File: src/rtl/fifo_pkg.sv
// Shared constants for the async FIFO read-side stream: data width default and
// skid-buffer occupancy encoding.
package fifo_pkg;

    localparam int unsigned FIFO_DSIZE = 8;

    localparam logic [1:0] OCC_EMPTY = 2'd0;
    localparam logic [1:0] OCC_ONE   = 2'd1;
    localparam logic [1:0] OCC_TWO   = 2'd2;

    function automatic logic occ_has_space(input logic [1:0] occ);
        return occ != OCC_TWO;
    endfunction

endpackage

File: src/rtl/rd_skid_buf.sv
// Two-entry head/tail skid buffer. Head is the oldest word; tail is only
// occupied when the buffer is full.
module rd_skid_buf
    import fifo_pkg::*;
#(
    parameter int unsigned DSIZE = FIFO_DSIZE
) (
    input  logic             i_clk,
    input  logic             i_rst_n,
    input  logic             i_push,
    input  logic             i_pop,
    input  logic [DSIZE-1:0] i_data,
    output logic [DSIZE-1:0] o_head,
    output logic [1:0]       o_count
);

    logic [1:0]       r_count;
    logic [DSIZE-1:0] r_head;
    logic [DSIZE-1:0] r_tail;

    always_ff @(posedge i_clk or negedge i_rst_n) begin
        if (!i_rst_n) begin
            r_count <= OCC_EMPTY;
            r_head  <= '0;
            r_tail  <= '0;
        end else begin
            case (r_count)
                OCC_EMPTY: begin
                    if (i_push) begin
                        r_head  <= i_data;
                        r_count <= OCC_ONE;
                    end
                end
                OCC_ONE: begin
                    if (i_push && i_pop) begin
                        r_head <= i_data;
                    end else if (i_push) begin
                        r_tail  <= i_data;
                        r_count <= OCC_TWO;
                    end else if (i_pop) begin
                        r_count <= OCC_EMPTY;
                    end
                end
                OCC_TWO: begin
                    // Full: the producer never pushes here, so only a pop matters.
                    if (i_pop) begin
                        r_head  <= r_tail;
                        r_count <= OCC_ONE;
                    end
                end
                default: r_count <= OCC_EMPTY;
            endcase
        end
    end

    assign o_head  = r_head;
    assign o_count = r_count;

endmodule

File: src/rtl/fifo_rd_stream.sv
// FIFO read-port consumer presenting words as a valid/ready stream through a
// 2-entry skid buffer. Optional delivered-word counter under RD_STREAM_CNT_EN.
module fifo_rd_stream
    import fifo_pkg::*;
#(
    parameter int unsigned DSIZE = FIFO_DSIZE,
    parameter int unsigned CNT_W = 16
) (
    input  logic             rclk,
    input  logic             rst,
    input  logic             en,
    input  logic             rempty,
    input  logic [DSIZE-1:0] rdata,
    output logic             rinc,
    output logic [DSIZE-1:0] m_data,
    output logic             m_valid,
    input  logic             m_ready
`ifdef RD_STREAM_CNT_EN
    ,
    output logic [CNT_W-1:0] word_cnt
`endif
);

    logic [1:0] w_count;
    logic       w_pop;

    // Depends only on registered occupancy, never on m_ready.
    assign rinc    = rst & en & ~rempty & occ_has_space(w_count);
    assign m_valid = (w_count != OCC_EMPTY);
    assign w_pop   = m_valid & m_ready;

    rd_skid_buf #(
        .DSIZE (DSIZE)
    ) u_skid (
        .i_clk   (rclk),
        .i_rst_n (rst),
        .i_push  (rinc),
        .i_pop   (w_pop),
        .i_data  (rdata),
        .o_head  (m_data),
        .o_count (w_count)
    );

`ifdef RD_STREAM_CNT_EN
    logic [CNT_W-1:0] r_word_cnt;

    always_ff @(posedge rclk or negedge rst) begin
        if (!rst) begin
            r_word_cnt <= '0;
        end else if (w_pop) begin
            r_word_cnt <= r_word_cnt + 1'b1;
        end
    end

    assign word_cnt = r_word_cnt;
`endif

endmodule

File: config.mk
export PLATFORM = asap7
export DESIGN_NAME = fifo_rd_stream
export DESIGN_NICKNAME = d
export VERILOG_FILES = /design/src/rtl/fifo_pkg.sv /design/src/rtl/rd_skid_buf.sv /design/src/rtl/fifo_rd_stream.sv
export SDC_FILE = /design/constraint.sdc
export NUM_CORES = 1
export LEC_CHECK = 0
export ABC_CLOCK_PERIOD_IN_PS = 210
export BUFFER_PORTS_ARGS = -buffer_cell BUFx2_ASAP7_75t_R
export CORE_UTILIZATION = 54
export CORNER = BC
export CTS_CLUSTER_SIZE = 16
export DETAILED_ROUTE_END_ITERATION = 7
export PLACE_DENSITY = 0.83
export SETUP_SLACK_MARGIN = 2.0
export SYNTH_ARGS = -nofsm -noshare
export SYNTH_HDL_FRONTEND = slang
export SYNTH_SLANG_ARGS = --single-unit
File: constraint.sdc
# times in ps, capacitances in fF
create_clock -name rclk -period 210 [get_ports rclk]
set_clock_uncertainty 5 [all_clocks]
set_input_delay 63 -clock rclk [delete_from_list [all_inputs] [get_ports rclk]]
set_output_delay 63 -clock rclk [all_outputs]
set_load 1 [all_outputs]
# Word level (Yosys, flattened, before mapping)

Index checks and enable logic that the tools add are counted.

Bits of input ports: 13
Register bits: 18

Reductions and logical operators: 7
Multiplexer cells: 10
Bitwise logic cells: 6
Equal/unequal tests: 8

Operators with widths:

| cell                                                   | count |
|---|---|
| 2-to-1 mux 8 bit                                       | 3 |
| one-hot mux 8 bit (3 select lines)                     | 1 |
| 2-to-1 mux 2 bit                                       | 5 |
| AND reduction 4 bit                                    | 2 |
| inequality test 2 x 1 -> 1 bit (second input constant) | 3 |
| one-hot mux 2 bit (3 select lines)                     | 1 |
| AND 1 bit                                              | 4 |
| inequality test 2 bit (second input constant)          | 2 |
| inequality test 3 x 1 -> 1 bit (second input constant) | 1 |
| AND reduction 3 bit                                    | 1 |
| nonzero test 3 bit                                     | 1 |
| equality test 2 x 1 -> 1 bit (second input constant)   | 1 |
| equality test 2 bit (second input constant)            | 1 |
| logical NOT 2 bit                                      | 1 |
| inverter 1 bit                                         | 2 |
| nonzero test 2 bit                                     | 1 |
| logical AND 1 bit                                      | 1 |

# Logic depth before layout (Yosys ltp)

Gate-level depths: netlist of the first run.

Depth in word-level cells: 6
Mapped depth: 6

# Modules after synthesis

A second synthesis of the first run with hierarchy kept.

Cell total of the unflattened synthesis: 108
Area, all modules: 16.330 sq um

By module, submodules not included:

| module         | times used | area each (sq um) | cells each | sequential area each (sq um) |
|---|---|---|---|---|
| rd_skid_buf    | 1          | 15.776            | 102        | 6.823 |
| fifo_rd_stream | 1          | 0.554             | 6          | 0.000 |

# Least setup slack after synthesis of the first run

OpenSTA, ideal clock, no wires.

Path kind: register to output
From: reg u_skid.r_count[1], in the netlist u_skid.o_count[1]
To: out rinc
Path slack: 12.0 ps
Cell stages (with the launch flop): 5
Path buffers: 1
Arrival time: 130.0 ps
Cell sequence: DFFASRHQNx1 -> INVx3 -> BUFx3 -> NAND2x1 -> AND3x1

Cells in the longest elaborated chain, start to end: 2

Ends and longest elaborated chain:

| item                   | RTL line             | source |
|---|---|---|
| start, declared        | rd_skid_buf.sv:17    | `logic [1:0] r_count;` |
| start signal, assigned | rd_skid_buf.sv:23    | `r_count <= OCC_EMPTY;` |
| start signal, assigned | rd_skid_buf.sv:31    | `r_count <= OCC_ONE;` |
| start signal, assigned | rd_skid_buf.sv:39    | `r_count <= OCC_TWO;` |
| inequality test 2 bit  | fifo_pkg.sv:12       | `return occ != OCC_TWO;` |
| AND 1 bit              | fifo_rd_stream.sv:28 | `assign rinc = rst & en & ~rempty & occ_has_space(w_count);` |
| end, declared          | fifo_rd_stream.sv:14 | `output logic rinc,` |

Every way passes these cells.

# Worst setup path in the final report of the first run

Same ends and word-level chain as after synthesis.

==> impl_metrics.sql, run 1 <==
INSERT INTO impl_metrics (metric_group, metric, value, unit) VALUES
('cts', 'clock_tree.htree_level_count', '1', ''),
('finish', 'final_core_util', '0.700', ''),
('timing', 'fmaxAchievable', '4.87', 'GHz'),
('placement', 'pre_cts_ws', '9.72', 'ps'),
('floorplanning', 'top_level_ports', '23', ''),
('timing', 'final.setup.tns', '0', 'ps'),
('pwr', 'internal_power', '0.000283', 'W'),
('cts', 'cts_tree', 'done', ''),
('pwr', 'worst_ir_drop_vdd', '9.02', 'mV'),
('floorplanning', 'chipWidth', '7.21', 'um'),
('floorplanning', 'fp.dieArea', '52.0', 'um2'),
('setup_path', 'cp_data_required_time', '142', 'ps'),
('setup_path', 'critPathLaunch', 'u_skid.o_count[1]', ''),
('cts', 'cts.clk_slew.worst_paths', '25', 'ps'),
('routing', 'wirelength', '265', 'um'),
('routing', 'ant_nets', '0', ''),
('timing', 'timing.final.setup_violations', '0', ''),
('floorplanning', 'core.rowCount', '19', ''),
('floorplanning', 'initial_utilization', '0.552', ''),
('cts', 'clock_path_buffers', '2', ''),
('finish', 'syn_to_final_growth', '26.8', '%'),
('placement', 'gp_routability_congestion', '0.469', ''),
('routing', 'initialDrtViolationCount', '14', ''),
('timing', 'number_of_pins_exceeding_their_max_slew_limit_in_the_final_report', '0', ''),
('routing', 'wire_per_inst', '1.38', 'um'),
('finish', 'layout.cells.most_common_list', '24 x BUFx2_ASAP7_75t_R, 18 x DFFASRHQNx1_ASAP7_75t_R, 18 x TIEHIx1_ASAP7_75t_R', ''),
('routing', 'detail_route.drc_violations', '0', ''),
('cts', 'clock_sinks', '18', ''),
('pwr', 'total_switching_power', '0.000125', 'W'),
('pwr', 'power_density', '21900', 'nW/um2'),
('placement', 'port_buffer_count', '22', ''),
('floorplanning', 'die_h', '7.21', 'um'),
('pwr', 'share_seq_of_total_power', '0.461', ''),
('setup_path', 'cp-end-kind', 'output pin', ''),
('setup_path', 'reg2reg_from', 'u_skid.o_count[1]', ''),
('pwr', 'power.switching_fraction', '0.306', ''),
('pwr', 'power.share.clock', '0.199', ''),
('setup_path', 'arrival_time_at_the_worst_endpoint', '138', 'ps'),
('timing', 'fin_crit_sh', '0.979', ''),
('setup_path', 'ff2ff_setup_slack', '16', 'ps'),
('floorplanning', 'floorplan.core_area', '26.6', 'um2'),
('job', 'maxCapViolations', '0', ''),
('pwr', 'combinationalPowerShare', '0.340', ''),
('routing', 'detailedRoute.firstPassIterationCount', '2', ''),
('global_routing', 'grt_usage', '0.0670', ''),
('routing', 'detailroute.via_count', '1043', ''),
('setup_path', 'type_of_the_worst_setup_path', 'reg -> out', ''),
('cts', 'clock_latency_on_the_worst_skew_pair', '34', 'ps'),
('finish', 'layout-drive-gt1-share', '0.370', ''),
('routing', 'detail_route.vias_per_cell', '5.43', ''),
('placement', 'place.detailed.hpwl', '200', 'um'),
('logic_synthesis', 'cell_area_after_synthesis', '14.7', 'um2'),
('outcome', 'status', 'finished clean', ''),
('timing', 'worst_hold_slack', '31.4', 'ps'),
('timing', 'slew_headroom', '0.904', ''),
('logic_synthesis', 'synthesized_instance_count', '107', ''),
('cts', 'number_of_buffers_created_by_cts', '3', ''),
('cts', 'cts_hold_buffers', '0', ''),
('timing', 'timing_worst_slew_pin_value', '30.6', 'ps'),
('setup_path', 'worstPathMaxFanout', '2', ''),
('timing', 'worst_case_setup_margin_in_the_final_layout', '4.47', 'ps'),
('setup_path', 'setup.worst_path.start_class', 'flop', ''),
('logic_synthesis', 'syn-mean-instance-area', '0.137', 'um2'),
('logic_synthesis', 'synth.ff_latch_count', '18', ''),
('finish', 'final_net_count', '168', ''),
('pwr', 'leakage_power_summed_over_all_cells', '9.42', 'nW'),
('logic_synthesis', 'ys_warn_count', '1', ''),
('global_routing', 'grt_max_degree', '18', ''),
('global_routing', 'grt_first_pass_wirelength', '442', 'um'),
('timing', 'fin_crit', '206', 'ps'),
('worst_hold_path', 'hold_path.class', 'in -> async', ''),
('finish', 'insertedDiodeCount', '0', ''),
('global_routing', 'grt_pass1_vias', '1028', ''),
('global_routing', 'globalRoute.totalOverflow', '0', ''),
('finish', 'layout.cells.most_common', 'BUFx2_ASAP7_75t_R', ''),
('logic_synthesis', 'synthDistinctLibCells', '19', ''),
('logic_synthesis', 'ys_seq_area_frac', '0.465', ''),
('cts', 'ctsRootBufferMaster', 'BUFx2_ASAP7_75t_R', ''),
('timing', 'rsz0062_at_grt', 'no', ''),
('timing', 'report.final.hold_viol_count', '0', '');
[stage by stage]
step | cells | total power (W) | instance area [um2]
4_1_cts | 191 | 0.000408 | 18.5
2_1_floorplan | 124 | 0.000290 | 15.4
6_report | 192 | 0.000408 | 18.6
5_1_grt | 192 | 0.000422 | 18.6
3_3_place_gp | 184 | 0.000323 | 17.8
3_5_place_dp | 184 | 0.000327 | 17.8
[cells by family after synthesis]
logic type      Yosys count  synth area share
compound gates           31             0.212
buf+inv                  24             0.122
flops                    18             0.465
other cells               1           0.00298
simple gates             33             0.199
[cell type report]
class                      instances  area, um2
inverter                          18      0.816
timing repair buffer              32       2.61
clock buffer                       4      0.394
tie                               18      0.787
multi-input combinational         64       6.08
sequential                        18       6.82
tap                               38       1.11
fill                             140       7.98
[critical path, stage by stage (launching register included)]
cell and delay, ps:
DFFASRHQNx1_ASAP7_75t_R 51, INVx3_ASAP7_75t_R 9, NAND2x2_ASAP7_75t_R 9, AND3x1_ASAP7_75t_R 20, BUFx3_ASAP7_75t_R 14
[Yosys cell counts]
| master | count | share of area |
|---|---|---|
| AND2x2_ASAP7_75t_R | 2 | 0.012 |
| AND3x1_ASAP7_75t_R | 11 | 0.066 |
| AO21x1_ASAP7_75t_R | 11 | 0.066 |
| AO21x2_ASAP7_75t_R | 7 | 0.049 |
| AO32x1_ASAP7_75t_R | 1 | 0.0079 |
| AOI211x1_ASAP7_75t_R | 1 | 0.012 |
| BUFx12f_ASAP7_75t_R | 2 | 0.036 |
| BUFx2_ASAP7_75t_R | 1 | 0.0050 |
| BUFx3_ASAP7_75t_R | 1 | 0.0060 |
| BUFx6f_ASAP7_75t_R | 2 | 0.020 |
| DFFASRHQNx1_ASAP7_75t_R | 18 | 0.46 |
| INVx1_ASAP7_75t_R | 17 | 0.051 |
| INVx3_ASAP7_75t_R | 1 | 0.0050 |
| NAND2x1_ASAP7_75t_R | 11 | 0.066 |
| NOR2x1_ASAP7_75t_R | 8 | 0.048 |
| OA21x2_ASAP7_75t_R | 10 | 0.070 |
| OAI21x1_ASAP7_75t_R | 1 | 0.0079 |
| OR5x1_ASAP7_75t_R | 1 | 0.0079 |
| TIEHIx1_ASAP7_75t_R | 1 | 0.0030 |
[power groups by stage]
stage                     clock network, W  logic (W)  registers, W
after floorplan                          0   0.000101      0.000189
after global placement                   0   0.000132      0.000192
after detailed placement                 0   0.000134      0.000193
after CTS                        0.0000822   0.000138      0.000188
after global routing             0.0000864   0.000145      0.000190
final                            0.0000813   0.000139      0.000188
[repair_timing]
action / 4_1_cts / 5_1_grt
pin swaps: 0 / 2
resized for setup: 0 / 2
endpoints found under the setup margin: 1 / 1
endpoints found under the hold margin: 0 / 0
setup buffers: 3 / 1
[per-layer routing]
metal  global-route usage  share of wire  routed length [um]  up-vias
M7                      0              0                   0        -
M6                      0              0                   0        0
M5                 0.0193          0.038                  10        0
M4                 0.0279           0.10                  27       15
M3                  0.145           0.52                 139       70
M2                  0.135           0.33                  87      539
M1                      -              -                   -      419
[sequential cells by signal, summed over array words and instances (netlist names)]
name	flops
u_skid.o_count	2
u_skid.r_tail	8
u_skid.o_head	8
[worst paths after layout]
| check | endpoint | cells past startpoint |
|---|---|---|
| setup / recovery | rinc | 4 |
| max in group asynchronous | u_skid.o_head[1] | 2 |
| hold / removal | u_skid.o_count[1] | 2 |
| setup reg to reg | u_skid.r_tail[1] | 7 |
| hold reg to reg | u_skid.r_tail[0] | 2 |
| min in group rclk | u_skid.o_count[1] | 2 |
(Power assumes the default switching activity.)
==> run 2, diff against run 1 <==
- PLACE_DENSITY: 0.83 -> 0.9
==> impl_metrics.sql, run 2 (synthesized netlist as in run 1, its figures left out) <==
INSERT INTO impl_metrics (metric_group, metric, value, unit) VALUES
('pwr', 'leakage_power_summed_over_all_cells', '9.36', 'nW'),
('setup_path', 'critPathLaunch', 'u_skid.o_count[1]', ''),
('global_routing', 'grt_max_degree', '18', ''),
('timing', 'final.setup.tns', '0', 'ps'),
('setup_path', 'reg2reg_from', 'u_skid.o_count[1]', ''),
('routing', 'detail_route.vias_per_cell', '5.59', ''),
('setup_path', 'cp-end-kind', 'output pin', ''),
('placement', 'place.detailed.hpwl', '182', 'um'),
('floorplanning', 'chipWidth', '7.21', 'um'),
('placement', 'port_buffer_count', '22', ''),
('floorplanning', 'fp.dieArea', '52.0', 'um2'),
('finish', 'insertedDiodeCount', '0', ''),
('finish', 'final_core_util', '0.694', ''),
('routing', 'detail_route.drc_violations', '0', ''),
('global_routing', 'grt_util_m3', '0.131', ''),
('global_routing', 'grt_first_pass_wirelength', '414', 'um'),
('floorplanning', 'die_h', '7.21', 'um'),
('cts', 'clock_path_buffers', '2', ''),
('timing', 'slew_headroom', '0.877', ''),
('finish', 'layout.cells.most_common_list', '24 x BUFx2_ASAP7_75t_R, 18 x DFFASRHQNx1_ASAP7_75t_R, 18 x TIEHIx1_ASAP7_75t_R', ''),
('routing', 'wire_per_inst', '1.32', 'um'),
('cts', 'cts_hold_buffers', '0', ''),
('routing', 'initialDrtViolationCount', '11', ''),
('global_routing', 'use_m4', '0.0295', ''),
('cts', 'ctsRootBufferMaster', 'BUFx2_ASAP7_75t_R', ''),
('floorplanning', 'initial_utilization', '0.552', ''),
('finish', 'layout.cells.most_common', 'BUFx2_ASAP7_75t_R', ''),
('floorplanning', 'floorplan.core_area', '26.6', 'um2'),
('timing', 'timing.final.setup_violations', '0', ''),
('pwr', 'finalPower', '0.000382', 'W'),
('setup_path', 'critical_path.slowest_cell', 'DFFASRHQNx1_ASAP7_75t_R', ''),
('setup_path', 'worstPathMaxFanout', '2', ''),
('finish', 'syn_to_final_growth', '25.6', '%'),
('outcome', 'status', 'finished clean', ''),
('timing', 'fin_crit', '203', 'ps'),
('finish', 'fillCellCount', '143', ''),
('timing', 'report.final.hold_viol_count', '0', ''),
('setup_path', 'crit_chain', 'INVx3 > NAND2x2 > AND3x1 > BUFx3', ''),
('pwr', 'worst_ir_drop_vdd', '8.69', 'mV'),
('cts', 'clock_sinks', '18', ''),
('timing', 'fin_crit_sh', '0.967', ''),
('cts', 'cts_tree', 'done', ''),
('global_routing', 'globalRoute.totalOverflow', '0', ''),
('global_routing', 'grt_pass1_vias', '1044', ''),
('timing', 'number_of_pins_exceeding_their_max_slew_limit_in_the_final_report', '0', ''),
('setup_path', 'cp_data_required_time', '142', 'ps'),
('worst_hold_path', 'hold_path.class', 'in -> async', ''),
('placement', 'gp_routability_congestion', '0.470', ''),
('setup_path', 'type_of_the_worst_setup_path', 'reg -> out', ''),
('setup_path', 'setup.worst_path.start_class', 'flop', ''),
('global_routing', 'global_route.peak_usage_layer', 'M3', ''),
('floorplanning', 'top_level_ports', '23', ''),
('setup_path', 'arrival_time_at_the_worst_endpoint', '135', 'ps'),
('global_routing', 'grtUsagem2', '0.123', ''),
('finish', 'final_net_count', '168', ''),
('cts', 'number_of_buffers_created_by_cts', '3', ''),
('global_routing', 'grt_usage', '0.0650', ''),
('routing', 'detailroute.via_count', '1068', ''),
('floorplanning', 'core.rowCount', '19', ''),
('timing', 'rsz0062_at_grt', 'no', ''),
('routing', 'detailedRoute.firstPassIterationCount', '3', ''),
('cts', 'cts.clk_slew.worst_paths', '21', 'ps'),
('routing', 'ant_nets', '0', ''),
('timing', 'timing_worst_slew_pin_value', '39.4', 'ps'),
('routing', 'wirelength', '252', 'um'),
('setup_path', 'critical-path-max-stage-delay', '51', 'ps'),
('pwr', 'power_density', '20700', 'nW/um2'),
('timing', 'fmaxAchievable', '4.92', 'GHz'),
('finish', 'layout-drive-gt1-share', '0.366', ''),
('job', 'maxCapViolations', '0', ''),
('cts', 'clock_latency_on_the_worst_skew_pair', '32', 'ps'),
('cts', 'clock_tree.htree_level_count', '1', '');
## run 2: changes by cell type in the layout (fill, tap and decap cells not counted), sizes merged
cell,before,now
BUF,36,35
## run 2: power breakdown
part	leakage, nW	switching, W	internal (W)
clock network	0.130	0.0000365	0.0000195
registers	2.14	0.0000250	0.000162
logic	7.09	0.0000582	0.0000804
## run 2: cell type report
type | count | area (um2) | share of cell area
flip-flops and latches | 18 | 6.82 | 0.370
multi-input cells | 64 | 6.08 | 0.330
repair buffers | 32 | 2.61 | 0.142
well taps | 38 | 1.11 | 0.0601
inverters | 18 | 0.816 | 0.0443
tie cells | 18 | 0.787 | 0.0427
clock buffers | 3 | 0.219 | 0.0119
## run 2: stage by stage
step | setup WS (ps) | cells | cell area, um2 | hold slack [ps]
floorplan | 12.0 | 124 | 15.4 | 41.1
global placement | 11.8 | 183 | 17.7 | 42.6
detailed placement | 10.2 | 183 | 17.7 | 42.8
CTS | 6.18 | 189 | 18.2 | 15.4
global route | 1.75 | 191 | 18.4 | 14.0
finish | 6.92 | 191 | 18.4 | 15.8
## run 2: final timing paths
path | slack, ps | end | cells after the start
worst max-delay path | 7 | rinc | 4
worst min-delay path | 16 | u_skid.o_count[0] | 1
worst max register to register | 16 | u_skid.r_tail[1] | 7
worst min register to register | 43 | u_skid.r_tail[5] | 2
max in group asynchronous | 146 | u_skid.r_tail[2] | 2
min in group rclk | 35 | u_skid.o_count[1] | 2
## run 2: what timing repair did
action / 4_1_cts / 5_1_grt
pin swaps: 0 / 2
gates resized for setup: 0 / 2
endpoints found under the setup margin: 1 / 1
setup buffers: 3 / 2
## run 2: critical path, delay by kind of cell (launching register included)
family,cells,cell delay [ps]
DFF,1,51
and+or+nand+nor,2,28
buffers and inverters,2,22
## run 2: routing by layer
metal	wire, um	part of all wire
M4	32	0.13
M2	80	0.32
M7	0	0
M3	123	0.49
M6	0	0
M5	15	0.060
==> run 3, diff against run 2 <==
- GPL_ROUTABILITY_DRIVEN: not set -> 0
- PLACE_DENSITY: 0.9 -> 0.89
==> impl_metrics.sql, run 3 (synthesized netlist as in run 1, its figures left out) <==
INSERT INTO impl_metrics (metric_group, metric, value, unit) VALUES
('cts', 'cts.clk_slew.worst_paths', '20', 'ps'),
('timing', 'timing.final.setup_violations', '0', ''),
('cts', 'clock_latency_on_the_worst_skew_pair', '33', 'ps'),
('global_routing', 'grt_pass1_vias', '1012', ''),
('floorplanning', 'fp.dieArea', '52.0', 'um2'),
('finish', 'fin_cells', '189', ''),
('routing', 'wire_per_inst', '1.32', 'um'),
('setup_path', 'type_of_the_worst_setup_path', 'reg -> out', ''),
('global_routing', 'grt_max_degree', '19', ''),
('floorplanning', 'top_level_ports', '23', ''),
('routing', 'detailedRoute.firstPassIterationCount', '3', ''),
('timing', 'final.setup.tns', '0', 'ps'),
('cts', 'ctsRootBufferMaster', 'BUFx2_ASAP7_75t_R', ''),
('finish', 'final_net_count', '166', ''),
('setup_path', 'cp-end-kind', 'output pin', ''),
('setup_path', 'cp_data_required_time', '142', 'ps'),
('cts', 'clock_tree.htree_level_count', '1', ''),
('floorplanning', 'initial_utilization', '0.552', ''),
('floorplanning', 'floorplan.core_area', '26.6', 'um2'),
('cts', 'cts_tree', 'done', ''),
('finish', 'layout-drive-gt1-share', '0.351', ''),
('routing', 'detail_route.drc_violations', '0', ''),
('worst_hold_path', 'hold_path.class', 'in -> reg', ''),
('finish', 'insertedDiodeCount', '0', ''),
('timing', 'rsz0062_at_grt', 'no', ''),
('floorplanning', 'chipWidth', '7.21', 'um'),
('routing', 'initialDrtViolationCount', '21', ''),
('routing', 'wirelength', '249', 'um'),
('timing', 'fmaxAchievable', '4.93', 'GHz'),
('pwr', 'power_density', '20900', 'nW/um2'),
('pwr', 'finalPower', '0.000381', 'W'),
('timing', 'fin_crit_sh', '0.966', ''),
('timing', 'report.final.hold_viol_count', '0', ''),
('routing', 'detail_route.vias_per_cell', '5.53', ''),
('placement', 'port_buffer_count', '22', ''),
('pwr', 'worst_ir_drop_vdd', '9.69', 'mV'),
('routing', 'ant_nets', '0', ''),
('cts', 'cts_hold_buffers', '0', ''),
('setup_path', 'arrival_time_at_the_worst_endpoint', '135', 'ps'),
('cts', 'number_of_buffers_created_by_cts', '3', ''),
('floorplanning', 'core.rowCount', '19', ''),
('timing', 'slew_headroom', '0.877', ''),
('finish', 'layout.cells.most_common', 'BUFx2_ASAP7_75t_R', ''),
('timing', 'number_of_pins_exceeding_their_max_slew_limit_in_the_final_report', '0', ''),
('pwr', 'leakage_power_summed_over_all_cells', '8.98', 'nW'),
('global_routing', 'globalRoute.totalOverflow', '0', ''),
('cts', 'cts.repair.resized', '0', ''),
('timing', 'timing_worst_slew_pin_value', '39.4', 'ps'),
('global_routing', 'grt_usage', '0.0646', ''),
('job', 'maxCapViolations', '0', ''),
('cts', 'postCtsSetupRepairBufs', '3', ''),
('placement', 'dp_cells', '183', ''),
('setup_path', 'setup.worst_path.start_class', 'flop', ''),
('routing', 'detailroute.via_count', '1045', ''),
('floorplanning', 'die_h', '7.21', 'um'),
('cts', 'clock_path_buffers', '2', ''),
('placement', 'place.detailed.hpwl', '187', 'um'),
('timing', 'fin_crit', '203', 'ps'),
('cts', 'clock_sinks', '18', ''),
('global_routing', 'grt_first_pass_wirelength', '424', 'um'),
('finish', 'layout.cells.most_common_list', '25 x BUFx2_ASAP7_75t_R, 18 x DFFASRHQNx1_ASAP7_75t_R, 18 x TIEHIx1_ASAP7_75t_R', ''),
('outcome', 'status', 'finished clean', ''),
('setup_path', 'worstPathMaxFanout', '2', ''),
('finish', 'syn_to_final_growth', '23.9', '%');
==> run 3: per-layer routing <==
| layer | share of wire | wire, um | track usage | vias up |
|---|---|---|---|---|
| M7 | 0 | 0 | 0 | - |
| M6 | 0 | 0 | 0 | 0 |
| M5 | 0.052 | 13 | 0.0310 | 0 |
| M4 | 0.096 | 24 | 0.0213 | 18 |
| M3 | 0.51 | 126 | 0.126 | 63 |
| M2 | 0.34 | 84 | 0.140 | 550 |
| M1 | - | - | - | 414 |
==> run 3: metrics by stage <==
stage | setup WS (ps) | utilization | hold slack, ps | instance area, um2
6_report | 7.09 | 0.684 | 35.8 | 18.2
5_1_grt | 3.00 | 0.684 | 33.8 | 18.2
4_1_cts | 6.73 | 0.684 | 34.8 | 18.2
3_5_place_dp | 12.3 | 0.666 | 43.1 | 17.7
3_3_place_gp | 13.6 | 0.666 | 42.8 | 17.7
2_1_floorplan | 12.0 | - | 41.1 | 15.4
==> run 3: critical path, cell delays in order, from the launching register on <==
cell	delay, ps
DFFASRHQNx1_ASAP7_75t_R	50
INVx3_ASAP7_75t_R	8
NAND2x1_ASAP7_75t_R	12
AND3x1_ASAP7_75t_R	19
BUFx2_ASAP7_75t_R	14
==> run 3: area by class of cell <==
type	count	area, um2
clock buffers	3	0.219
fillers	145	8.40
inverters	18	0.816
multi-input cells	64	6.02
flip-flops and latches	18	6.82
well taps	38	1.11
tie cells	18	0.787
repair buffers	30	2.42
==> run 3: path summary, 6_finish.rpt <==
kind	end	slack, ps	start	depth (start not counted)
worst min register to register	u_skid.r_tail[7]	44	u_skid.r_tail[7]	2
worst max-delay path	rinc	7	u_skid.o_count[1]	4
max in group asynchronous	u_skid.o_head[2]	147	rst	2
worst min-delay path	u_skid.o_count[1]	36	m_ready	2
worst max register to register	u_skid.r_tail[1]	31	u_skid.o_count[1]	6
min in group asynchronous	u_skid.r_tail[6]	39	rst	2
==> run 3: power by group <==
group	switching (W)	total, W	internal (W)
combinational	0.0000578	0.000138	0.0000798
sequential	0.0000252	0.000187	0.000162
clock	0.0000365	0.0000560	0.0000195
total	0.000120	0.000381	0.000261
